==> src/rtl/branch_resolve_unit.sv <==
`default_nettype none
// ============================================================================
// Module   : branch_resolve_unit
// Purpose  : Update-side partner of the 2-bit BHT/BTB predictor. Records each
//            fetched branch's prediction in an in-order in-flight queue. When
//            execute resolves the oldest branch, the unit compares prediction
//            and outcome, drives the predictor update port, and on a
//            misprediction issues a one-cycle flush with a redirect PC.
// Ports    : clk, rst_n (async, active-low)
//            fetch_*   - push side (fetch stage), q_full / q_count status
//            resolve_* - resolve side (execute stage, oldest branch first)
//            update_en, pc_resolve, taken, target - predictor update
//            flush, redirect_pc - misprediction recovery
//            branch_cnt, mispredict_cnt - saturating statistics
//            proto_err - sticky: resolve seen with an empty queue
// Revision : 1.0 - initial release
// ============================================================================
module branch_resolve_unit #(
    parameter int          DEPTH  = 4,
    parameter int          PTR    = 2,
    parameter logic [15:0] PC_INC = 16'd2
) (
    input  logic           clk,
    input  logic           rst_n,
    input  logic           fetch_push,
    input  logic [15:0]    fetch_pc,
    input  logic           fetch_pred_taken,
    input  logic [15:0]    fetch_pred_target,
    output logic           q_full,
    output logic [PTR:0]   q_count,
    input  logic           resolve_valid,
    input  logic           resolve_taken,
    input  logic [15:0]    resolve_target,
    output logic           update_en,
    output logic [15:0]    pc_resolve,
    output logic           taken,
    output logic [15:0]    target,
    output logic           flush,
    output logic [15:0]    redirect_pc,
    output logic [15:0]    branch_cnt,
    output logic [15:0]    mispredict_cnt,
    output logic           proto_err
);

    localparam logic [PTR:0] c_full_cnt = (PTR+1)'(DEPTH);

    // Record storage (no reset needed: validity is tracked by the pointers)
    logic [15:0]    r_q_pc   [DEPTH];
    logic           r_q_pt   [DEPTH];
    logic [15:0]    r_q_tgt  [DEPTH];

    logic [PTR-1:0] r_wr_ptr;
    logic [PTR-1:0] r_rd_ptr;
    logic [PTR:0]   r_count;

    logic           r_update_en;
    logic [15:0]    r_pc_resolve;
    logic           r_taken;
    logic [15:0]    r_target;
    logic           r_flush;
    logic [15:0]    r_redirect_pc;
    logic [15:0]    r_branch_cnt;
    logic [15:0]    r_mispredict_cnt;
    logic           r_proto_err;

    logic           w_full;
    logic           w_empty;
    logic           w_push_ok;
    logic           w_res_ok;
    logic           w_mispredict;
    logic [15:0]    w_head_pc;
    logic           w_head_pt;
    logic [15:0]    w_head_tgt;

    assign w_full     = (r_count == c_full_cnt);
    assign w_empty    = (r_count == '0);
    assign w_head_pc  = r_q_pc[r_rd_ptr];
    assign w_head_pt  = r_q_pt[r_rd_ptr];
    assign w_head_tgt = r_q_tgt[r_rd_ptr];

    // While flush is high the fetch stream is wrong-path, so pushes are dropped
    assign w_push_ok  = fetch_push & ~w_full & ~r_flush;
    assign w_res_ok   = resolve_valid & ~w_empty;

    // Not-taken/not-taken is always correct; targets only matter when both taken
    assign w_mispredict = w_res_ok &
                          ((w_head_pt != resolve_taken) |
                           (w_head_pt & resolve_taken & (w_head_tgt != resolve_target)));

    always_ff @(posedge clk) begin
        if (w_push_ok) begin
            r_q_pc[r_wr_ptr]  <= fetch_pc;
            r_q_pt[r_wr_ptr]  <= fetch_pred_taken;
            r_q_tgt[r_wr_ptr] <= fetch_pred_target;
        end
    end

    always_ff @(posedge clk or negedge rst_n) begin
        if (!rst_n) begin
            r_wr_ptr <= '0;
            r_rd_ptr <= '0;
            r_count  <= '0;
        end else if (w_mispredict) begin
            // Every younger record is wrong-path; a same-cycle push is discarded too
            r_wr_ptr <= '0;
            r_rd_ptr <= '0;
            r_count  <= '0;
        end else begin
            if (w_push_ok) begin
                r_wr_ptr <= r_wr_ptr + 1'b1;
            end
            if (w_res_ok) begin
                r_rd_ptr <= r_rd_ptr + 1'b1;
            end
            case ({w_push_ok, w_res_ok})
                2'b10:   r_count <= r_count + 1'b1;
                2'b01:   r_count <= r_count - 1'b1;
                default: r_count <= r_count;
            endcase
        end
    end

    always_ff @(posedge clk or negedge rst_n) begin
        if (!rst_n) begin
            r_update_en      <= 1'b0;
            r_pc_resolve     <= 16'h0000;
            r_taken          <= 1'b0;
            r_target         <= 16'h0000;
            r_flush          <= 1'b0;
            r_redirect_pc    <= 16'h0000;
            r_branch_cnt     <= 16'h0000;
            r_mispredict_cnt <= 16'h0000;
            r_proto_err      <= 1'b0;
        end else begin
            r_update_en <= w_res_ok;
            r_flush     <= w_mispredict;
            if (resolve_valid && w_empty) begin
                r_proto_err <= 1'b1;
            end
            if (w_res_ok) begin
                r_pc_resolve <= w_head_pc;
                r_taken      <= resolve_taken;
                r_target     <= resolve_target;
                if (r_branch_cnt != 16'hFFFF) begin
                    r_branch_cnt <= r_branch_cnt + 16'd1;
                end
            end
            if (w_mispredict) begin
                r_redirect_pc <= resolve_taken ? resolve_target : (w_head_pc + PC_INC);
                if (r_mispredict_cnt != 16'hFFFF) begin
                    r_mispredict_cnt <= r_mispredict_cnt + 16'd1;
                end
            end
        end
    end

    assign q_full         = w_full;
    assign q_count        = r_count;
    assign update_en      = r_update_en;
    assign pc_resolve     = r_pc_resolve;
    assign taken          = r_taken;
    assign target         = r_target;
    assign flush          = r_flush;
    assign redirect_pc    = r_redirect_pc;
    assign branch_cnt     = r_branch_cnt;
    assign mispredict_cnt = r_mispredict_cnt;
    assign proto_err      = r_proto_err;

endmodule
`default_nettype wire
==> config.mk <==
export PLATFORM = ihp-sg13g2
export DESIGN_NAME = branch_resolve_unit
export DESIGN_NICKNAME = d
export VERILOG_FILES = /design/src/rtl/branch_resolve_unit.sv
export SDC_FILE = /design/constraint.sdc
export NUM_CORES = 1
export LEC_CHECK = 0
export ABC_AREA = 0
export ABC_CLOCK_PERIOD_IN_PS = 3000
export BUFFER_PORTS_ARGS = -buffer_cell sg13g2_buf_1
export CORE_MARGIN = 22
export CORE_UTILIZATION = 45
export CTS_CLUSTER_DIAMETER = 60
export CTS_CLUSTER_SIZE = 7
export DETAILED_ROUTE_END_ITERATION = 10
export HOLD_SLACK_MARGIN = 0.1
export PLACE_DENSITY = 0.73
export RECOVER_POWER = 50
export SLEW_MARGIN = 20
export SYNTH_ARGS = -nofsm -noshare
export SYNTH_HDL_FRONTEND = slang
export SYNTH_SLANG_ARGS = --single-unit
==> constraint.sdc <==
create_clock -name clk -period 3 [get_ports clk]
set_input_delay 0.6 -clock clk [delete_from_list [all_inputs] [get_ports clk]]
set_output_delay 0.6 -clock clk [all_outputs]
set_load 0.01 [all_outputs]
==> impl_metrics.toml, run 1 <==
[run_status]
status = "finished clean"

[sta]
period_needed_ps = 2390
finClkSkew_ps = 10.5
hold_viol = 0
setup_ws_ps = 608
finalSetupTns_ps = 0
max_freq_mhz = 418
finalSetupViolations = 0
drv_fanout = 0
grt_setup_unrepaired = "false"
slew_violations = 0
slew_headroom_pct = 76.3
finalCritPeriodShare_pct = 79.7
tightest_slew_ps = 595

[logic_synthesis]
ys_seq_area_share_pct = 58.5
synth_top_area_share_pct = 58.5
synth.avg_cell_area_sq_um = 24.7
syn_inst = 757
synth_top_cell_by_area = "dfrbpq_1"
synth-seq-cells = 223
synth_area_leaders = "dfrbpq_1 58%, mux2_1 19%, mux4_1 5.5%"
synth_top_flop_cell = "dfrbpq_1"
ys_warn_count = 1
syn_area_sq_um = 18700
synth.distinct_cells = 33

[placement]
place.gp.congestion = 0.572
io_buffers = 141
dp_slack_ps = 562
hpwl_microns = 28400

[global_route]
antenna_found_initial = 0
use_metal3_pct = 12.9
grt_pass1_wl_microns = 53700
grt_use_metal4_pct = 0.328
grt_max_degree = 9
grt_usage_pct = 7.76
grt_busiest_layer = "Metal2"
first_global_vias = 7117
metal2_usage_pct = 18.4
gr-total-overflow = 0

[routing]
dr.pass1.iters = 4
viasPerCell = 5.90
wl_per_cell_microns = 32.6
drt_wl_total_microns = 36100
drc_errors = 0
drtIter0Drc = 272
vias = 6529
ant_nets = 0

[die]
boundaryPins = 142
dieArea_sq_um = 61400
rows = 53
taps = 0
die_x_microns = 248
die_y_microns = 248
coreArea_sq_um = 40800
start_util_pct = 45.8

[layout]
drive_gt1_share_pct = 4.88
fillCellCount = 2064
nNetsFinal = 1149
area_delta_synth_final_pct = 21.9
antenna_cells = 0
fin_util_pct = 55.9

[critical_path]
cp_data_arrival_time_ps = 2570
crit_required_ps = 3180
crit_fanout = 8
path_common_cell = "buf_1"
startpoint_type = "flop"
slowest_delay_ps = 280
path_class = "reg -> reg"
worstPathCellList = "buf_2 > buf_1 > buf_1 > buf_1 > mux4_1 > inv_1 > nor4_2 > nand3_1 > mux2_1 > nand2_1 > mux2_1"
cp_slowest_cell = "dfrbpq_1"
cp-end-kind = "flop"

[pwr]
peakVddDrop_mv = 7.52
p_per_area_nw_per_um2 = 558
p_leak_nw = 1290

[clock_network]
clockBufferDepth = 3
cts_setup_buffers = 0
path_clk_slew_ps = 20
htree_levels = 3
cts_hold_buf = 0
cts_resized = 0
cts_sinks = 223
cts_root_buf = "buf_8"
clk_latency_ps = 300
cts_tree = "done"
cts_made_buffers = 43

[worst_hold_path]
hold_class = "reg -> reg"

[flow_run]
max_cap_viol_count = 0
cell families (layout without fill, tap and decap cells):
family          count (synthesis)  in the layout  synth area share [%]
mux                           220            220                  24.2
xor+xnor                       62             62                  4.82
flops                         223            223                  58.5
compound gates                 41             41                  2.18
other cells                     1            132                0.0388
simple gates                  149            149                  7.16
buf+inv                        61            280                  3.11
per-stage QoR:
stage / std cells / hold WS [ps] / cell area, sq um / power (mW)
2_1_floorplan: 888 / 288 / 19600 / 8.64
3_3_place_gp: 1050 / 276 / 20700 / 9.52
3_5_place_dp: 1050 / 281 / 20700 / 9.58
4_1_cts: 1107 / 289 / 22800 / 12.8
5_1_grt: 1107 / 306 / 22800 / 13.2
6_report: 1107 / 284 / 22800 / 12.7
sequential cells by signal, summed over array words and instances (netlist names), 3 cells and up:
| name | flops |
|---|---|
| pc_resolve | 16 |
| r_q_pc | 64 |
| q_count | 3 |
| branch_cnt | 16 |
| r_q_tgt | 64 |
| mispredict_cnt | 16 |
| redirect_pc | 16 |
| r_q_pt | 4 |
| target | 16 |
power breakdown:
| part | switching [mW] | internal, mW |
|---|---|---|
| combinational | 1.37 | 1.75 |
| sequential | 0.543 | 5.86 |
| clock | 0.967 | 2.23 |
| total | 2.88 | 9.84 |
area by class of cell:
type / count / area (sq um) / share of cell area (%)
tie cells: 132 / 958 / 4.20
inverters: 14 / 76.2 / 0.334
multi-input cells: 472 / 7180 / 31.5
clock buffers: 51 / 2100 / 9.20
flip-flops and latches: 223 / 10900 / 47.9
repair buffers: 209 / 1520 / 6.67
clock inverters: 6 / 34.5 / 0.151
layout by cell type, fill, tap and decap left out, types with 8 or more instances in the layout:
master	count
dfrbpq_1	223
buf_1	208
mux2_1	193
tiehi	132
nand2_1	45
buf_16	41
xnor2_1	34
xor2_1	28
mux4_1	27
o21ai_1	23
inv_1	19
nor2_1	19
nand3_1	19
nor3_1	11
nand4_1	11
buf_8	10
nand2b_1	8
a21oi_1	8
and2_1	8
metal layers:
metal / wire, microns / vias up
Metal1: - / 3452
Metal2: 18500 / 2982
Metal3: 16800 / 95
Metal4: 782 / 0
Metal5: 0 / -
synthesized netlist by cell type, types with 11 or more instances:
library cell	number
dfrbpq_1	223
mux2_1	193
nand2_1	45
xnor2_1	34
buf_1	30
xor2_1	28
mux4_1	27
o21ai_1	23
nand3_1	19
nor2_1	19
inv_1	14
nand4_1	11
nor3_1	11
worst max-delay path, delay by kind of cell, from the launching register on:
kind                   cells  cell delay, ps
flip-flops                 1             280
multiplexers               3             460
buffers and inverters      5             980
AND/OR/NAND/NOR            3             550
final timing paths:
path / start / endpoint / slack [ps] / depth (start not counted)
worst min register to register: mispredict_cnt[8] / mispredict_cnt[8] / 280 / 1
worst max register to register: r_rd_ptr[1] / redirect_pc[15] / 610 / 11
max in group asynchronous: rst_n / pc_resolve[14] / 1540 / 4
min in group asynchronous: rst_n / branch_cnt[12] / 620 / 1
worst max-delay path: r_rd_ptr[1] / redirect_pc[15] / 610 / 11
worst min-delay path: mispredict_cnt[8] / mispredict_cnt[8] / 280 / 1
(Power assumes the default switching activity.)
==> run 2, diff against run 1 <==
Settings changed: ABC_CLOCK_PERIOD_IN_PS 3000 to 2500.
Clock period 3 ns to 2.5 ns, I/O delays scaled along.
==> run 2 against run 1 <==
  * First-iteration DRC count fell by 2.6%
  * Hold slack improved by 1.3 ps
  * Fmax rose by 10%
  * Worst setup slack got worse by 280 ps
  * Sequential cell count did not move
  * Critical path type unchanged
  * Via count barely moved
  * Largest power group unchanged
==> impl_metrics.toml, run 2 (synthesized netlist as in run 1, its figures left out) <==
[run_status]
status = "finished clean"

[clock_network]
cts_made_buffers = 43
cts_setup_buffers = 0
htree_levels = 3
cts_root_buf = "buf_8"
clk_latency_ps = 310
path_clk_slew_ps = 20
cts_tree = "done"
cts_hold_buf = 0
cts_sinks = 223
cts_resized = 0
clockBufferDepth = 3

[critical_path]
r2r_setup_slack_ps = 330
cp_data_arrival_time_ps = 2350
timing.rr.end = "mispredict_cnt[3]"
timing.rr.start = "r_rd_ptr[0]"
startpoint_type = "flop"
worstPathCellList = "buf_1 > buf_1 > mux4_1 > xor2_1 > a221oi_1 > and4_1 > a21oi_1 > buf_4 > buf_4 > nand4_1 > xnor2_1"
path_class = "reg -> reg"
crit_start = "r_rd_ptr[0]"
endpoint = "mispredict_cnt[3]"
crit_required_ps = 2680
cp-end-kind = "flop"
r2r_cells = 11
cp_slowest_cell = "mux4_1"
crit_fanout = 8
slowest_delay_ps = 290

[sta]
finalSetupTns_ps = 0
period_needed_ps = 2170
hold_viol = 0
hold-worst-slack_ps = 286
grt_setup_unrepaired = "false"
finalSetupViolations = 0
drv_fanout = 0
slew_violations = 0
tightest_slew_ps = 720
slew_headroom_pct = 71.3
finClkSkew_ps = 10.0
finalCritPeriodShare_pct = 86.9
max_freq_mhz = 461

[global_route]
grt_pass1_wl_microns = 54400
grt_max_degree = 9
antenna_found_initial = 0
grt_usage_pct = 7.89
gr-total-overflow = 0
first_global_vias = 7200

[layout]
drive_gt1_share_pct = 5.67
reg_top3 = "r_q_pc (64), r_q_tgt (64)"
area_delta_synth_final_pct = 22.4
antenna_cells = 0
final_common_cell = "dfrbpq_1"
final_cell_mix = "223 x dfrbpq_1, 206 x buf_1, 193 x mux2_1"
fin_util_pct = 56.1
nNetsFinal = 1155
fillCellCount = 2055
fin_area_sq_um = 22900

[pwr]
peakVddDrop_mv = 15.6
p_leak_nw = 1290
p_per_area_nw_per_um2 = 668

[worst_hold_path]
hold_class = "reg -> reg"

[die]
boundaryPins = 142
dieArea_sq_um = 61400
die_x_microns = 248
coreArea_sq_um = 40800
taps = 0
rows = 53
die_y_microns = 248
start_util_pct = 45.8

[placement]
hpwl_microns = 28600
io_buffers = 141
place.gp.congestion = 0.570
place_area_sq_um = 20700

[routing]
ant_nets = 0
drtIter0Drc = 265
wl_per_cell_microns = 32.8
viasPerCell = 5.87
dr.pass1.iters = 4
drt_wl_total_microns = 36400
drc_errors = 0
vias = 6527

[flow_run]
max_cap_viol_count = 0
-- run 2: cell count changes in the layout (fill, tap and decap cells not counted), sizes merged --
cell	change
buf	+6
inv	-1
-- run 2: how the worst min path moves through the flow --
stage,cells after the start,to,start
2_1_floorplan,2,pc_resolve[15],pc_resolve[15]
3_3_place_gp,2,target[2],target[2]
3_5_place_dp,2,target[2],target[2]
4_1_cts,2,target[2],target[2]
5_1_grt,1,proto_err,proto_err
6_report,2,target[2],target[2]
-- run 2: power by group --
group | switching (mW) | internal (mW)
logic | 1.64 | 2.13
clock network | 1.16 | 2.67
registers | 0.634 | 7.03
total | 3.44 | 11.8
-- run 2: through the flow --
stage	cells	setup slack (ps)	power (mW)
final	1112	329	15.3
after global routing	1112	173	15.9
after global placement	1056	386	11.4
after floorplan	888	689	10.4
after detailed placement	1056	334	11.5
after CTS	1112	324	15.4
-- run 2: layout make-up --
cell class | instances | area, sq um | share of cell area (%)
clock buffer | 51 | 2100 | 9.16
clock inverter | 5 | 30.8 | 0.135
inverter | 14 | 76.2 | 0.333
multi-input combinational | 472 | 7180 | 31.4
sequential | 223 | 10900 | 47.8
tie | 132 | 958 | 4.19
timing repair buffer | 215 | 1610 | 7.03
-- run 2: layer usage --
layer   vias up  global-route usage (%)  wire length, microns
Metal4        2                   0.400                   832
Metal1     3467                       -                     -
Metal3       87                    13.0                 16800
Metal5        -                       0                    43
Metal2     2971                    18.8                 18800
-- run 2: worst max-delay path: cells and delay by family, from the launching register on --
kind	cells	cell delay [ps]
buffers and inverters	4	840
AND/OR/NAND/NOR	2	290
multiplexers	1	290
AO/OA/AOI/OAI	2	260
XOR/XNOR	2	190
flip-flops	1	170
==> run 3, diff against run 2 <==
--- a/config.mk
+++ b/config.mk
@@ -9,3 +9,3 @@
 export ABC_CLOCK_PERIOD_IN_PS = 2500
-export BUFFER_PORTS_ARGS = -buffer_cell sg13g2_buf_1
+export BUFFER_PORTS_ARGS = -buffer_cell sg13g2_buf_2
 export CORE_MARGIN = 22
@@ -18,3 +18,2 @@
 export RECOVER_POWER = 50
-export SLEW_MARGIN = 20
 export SYNTH_ARGS = -nofsm -noshare
==> constraint.sdc (replaced) <==
create_clock -name clk -period 2.5 [get_ports clk]
set_input_delay 0 -clock clk [delete_from_list [all_inputs] [get_ports clk]]
set_output_delay 0 -clock clk [all_outputs]
set_load 0.01 [all_outputs]
==> run 3 against run 2 <==
  * Sequential share of layout area is 2.0 points lower
  * First-iteration DRC count up 18%
  * Utilization increased by 2.4 points
  * Critical path depth is the same
  * Critical path type unchanged
==> impl_metrics.toml, run 3 (synthesized netlist as in run 1, its figures left out) <==
[placement]
hpwl_microns = 28600
place.gp.congestion = 0.568
place_area_sq_um = 21000
io_buffers = 141
numPlacedInstances = 1052

[sta]
finalSetupViolations = 0
drv_fanout = 0
finClkSkew_ps = 9.80
tightest_slew_ps = 377
finalCritPeriodShare_pct = 85.8
period_needed_ps = 2150
slew_headroom_pct = 84.9
grt_setup_unrepaired = "false"
finalSetupTns_ps = 0
slew_violations = 0
hold_viol = 0
max_freq_mhz = 466

[routing]
ant_nets = 0
drc_errors = 0
drtIter0Drc = 312
viasPerCell = 5.86
wl_per_cell_microns = 31.4
vias = 6802
drt_wl_total_microns = 36500
dr.pass1.iters = 4

[layout]
stdcell_count = 1161
antenna_cells = 0
reg_top3 = "r_q_pc (64), r_q_tgt (64)"
area_delta_synth_final_pct = 27.6
nNetsFinal = 1204
fin_util_pct = 58.5
final_cell_mix = "223 x dfrbpq_1, 193 x mux2_1, 149 x buf_1"
final_common_cell = "dfrbpq_1"
fillCellCount = 2003
fin_area_sq_um = 23900
drive_gt1_share_pct = 10.2

[clock_network]
path_clk_slew_ps = 30
cts_resized = 0
cts_sinks = 223
cts_tree = "done"
clk_latency_ps = 310
cts_setup_buffers = 0
htree_levels = 3
cts_made_buffers = 44
clockBufferDepth = 3
cts_root_buf = "buf_8"

[global_route]
gr-total-overflow = 0
grt_max_degree = 9
first_global_vias = 7396
grt_pass1_wl_microns = 55200
antenna_found_initial = 0
grt_usage_pct = 7.96

[worst_hold_path]
hold_path_depth = 6
hold_class = "in -> reg"

[critical_path]
path_class = "reg -> reg"
crit_required_ps = 2670
cp_data_arrival_time_ps = 2320
slowest_delay_ps = 360
r2r_cells = 11
path_common_cell = "buf_8"
cp-end-kind = "flop"
startpoint_type = "flop"
crit_fanout = 8
worstPathCellList = "buf_8 > buf_8 > buf_4 > and2_1 > a22oi_1 > nand3b_1 > a221oi_1 > a21oi_1 > buf_1 > nand4_1 > xnor2_1"
cp_slowest_cell = "a21oi_1"

[die]
start_util_pct = 45.8
coreArea_sq_um = 40800
dieArea_sq_um = 61400
die_x_microns = 248
boundaryPins = 142
taps = 0
die_y_microns = 248
rows = 53

[pwr]
p_leak_nw = 1250
p_per_area_nw_per_um2 = 646
p_total_mw = 15.4
peakVddDrop_mv = 7.46

[flow_run]
max_cap_viol_count = 0

[run_status]
status = "finished clean"
-- run 3: power by group --
part | total [mW] | internal (mW) | switching, mW
clock | 3.89 | 2.70 | 1.19
sequential | 7.71 | 7.03 | 0.680
combinational | 3.81 | 2.20 | 1.61
total | 15.4 | 11.9 | 3.48
-- run 3: final cells by class --
| type | instances | area, sq um | share of cell area, % |
|---|---|---|---|
| clock buffer | 52 | 2120 | 8.89 |
| clock inverter | 5 | 38.1 | 0.160 |
| inverter | 14 | 76.2 | 0.320 |
| multi-input combinational | 472 | 7180 | 30.1 |
| sequential | 223 | 10900 | 45.8 |
| tie | 132 | 958 | 4.02 |
| timing repair buffer | 263 | 2560 | 10.7 |
-- run 3: metrics by stage --
step                      worst slack [ps]  hold WS, ps
final                                  355          179
after global routing                   184          209
after CTS                              311          142
after detailed placement               346          220
after global placement                 443          219
after floorplan                        896         97.0
-- run 3: critical path: cells and delay by family (launching register included) --
family | cells | cell delay (ps)
DFF | 1 | 330
buffers and inverters | 4 | 580
AOI/OAI and AO/OA | 3 | 700
and+or+nand+nor | 3 | 300
xor gates and xnor gates | 1 | 90
-- run 3: metal layers --
layer	vias up	GRT usage, %	wire [microns]
Metal1	3573	-	-
Metal2	3144	19.1	19000
Metal3	85	13.2	17000
Metal4	0	0.171	605
Metal5	-	0	0
-- run 3: what timing repair did --
action                                  4_1_cts  5_1_grt
endpoints found under the setup margin        0        0
hold buffers                                 52        0
endpoints found under the hold margin       184        0
-- run 3: final timing paths --
kind                        startpoint  slack [ps]           endpoint
setup reg to reg           r_rd_ptr[1]         350  mispredict_cnt[8]
setup / recovery           r_rd_ptr[1]         350  mispredict_cnt[8]
hold / removal              fetch_push         180        r_wr_ptr[1]
hold reg to reg              proto_err         280          proto_err
min in group asynchronous        rst_n         480        r_wr_ptr[0]
max in group asynchronous        rst_n        1450     redirect_pc[6]
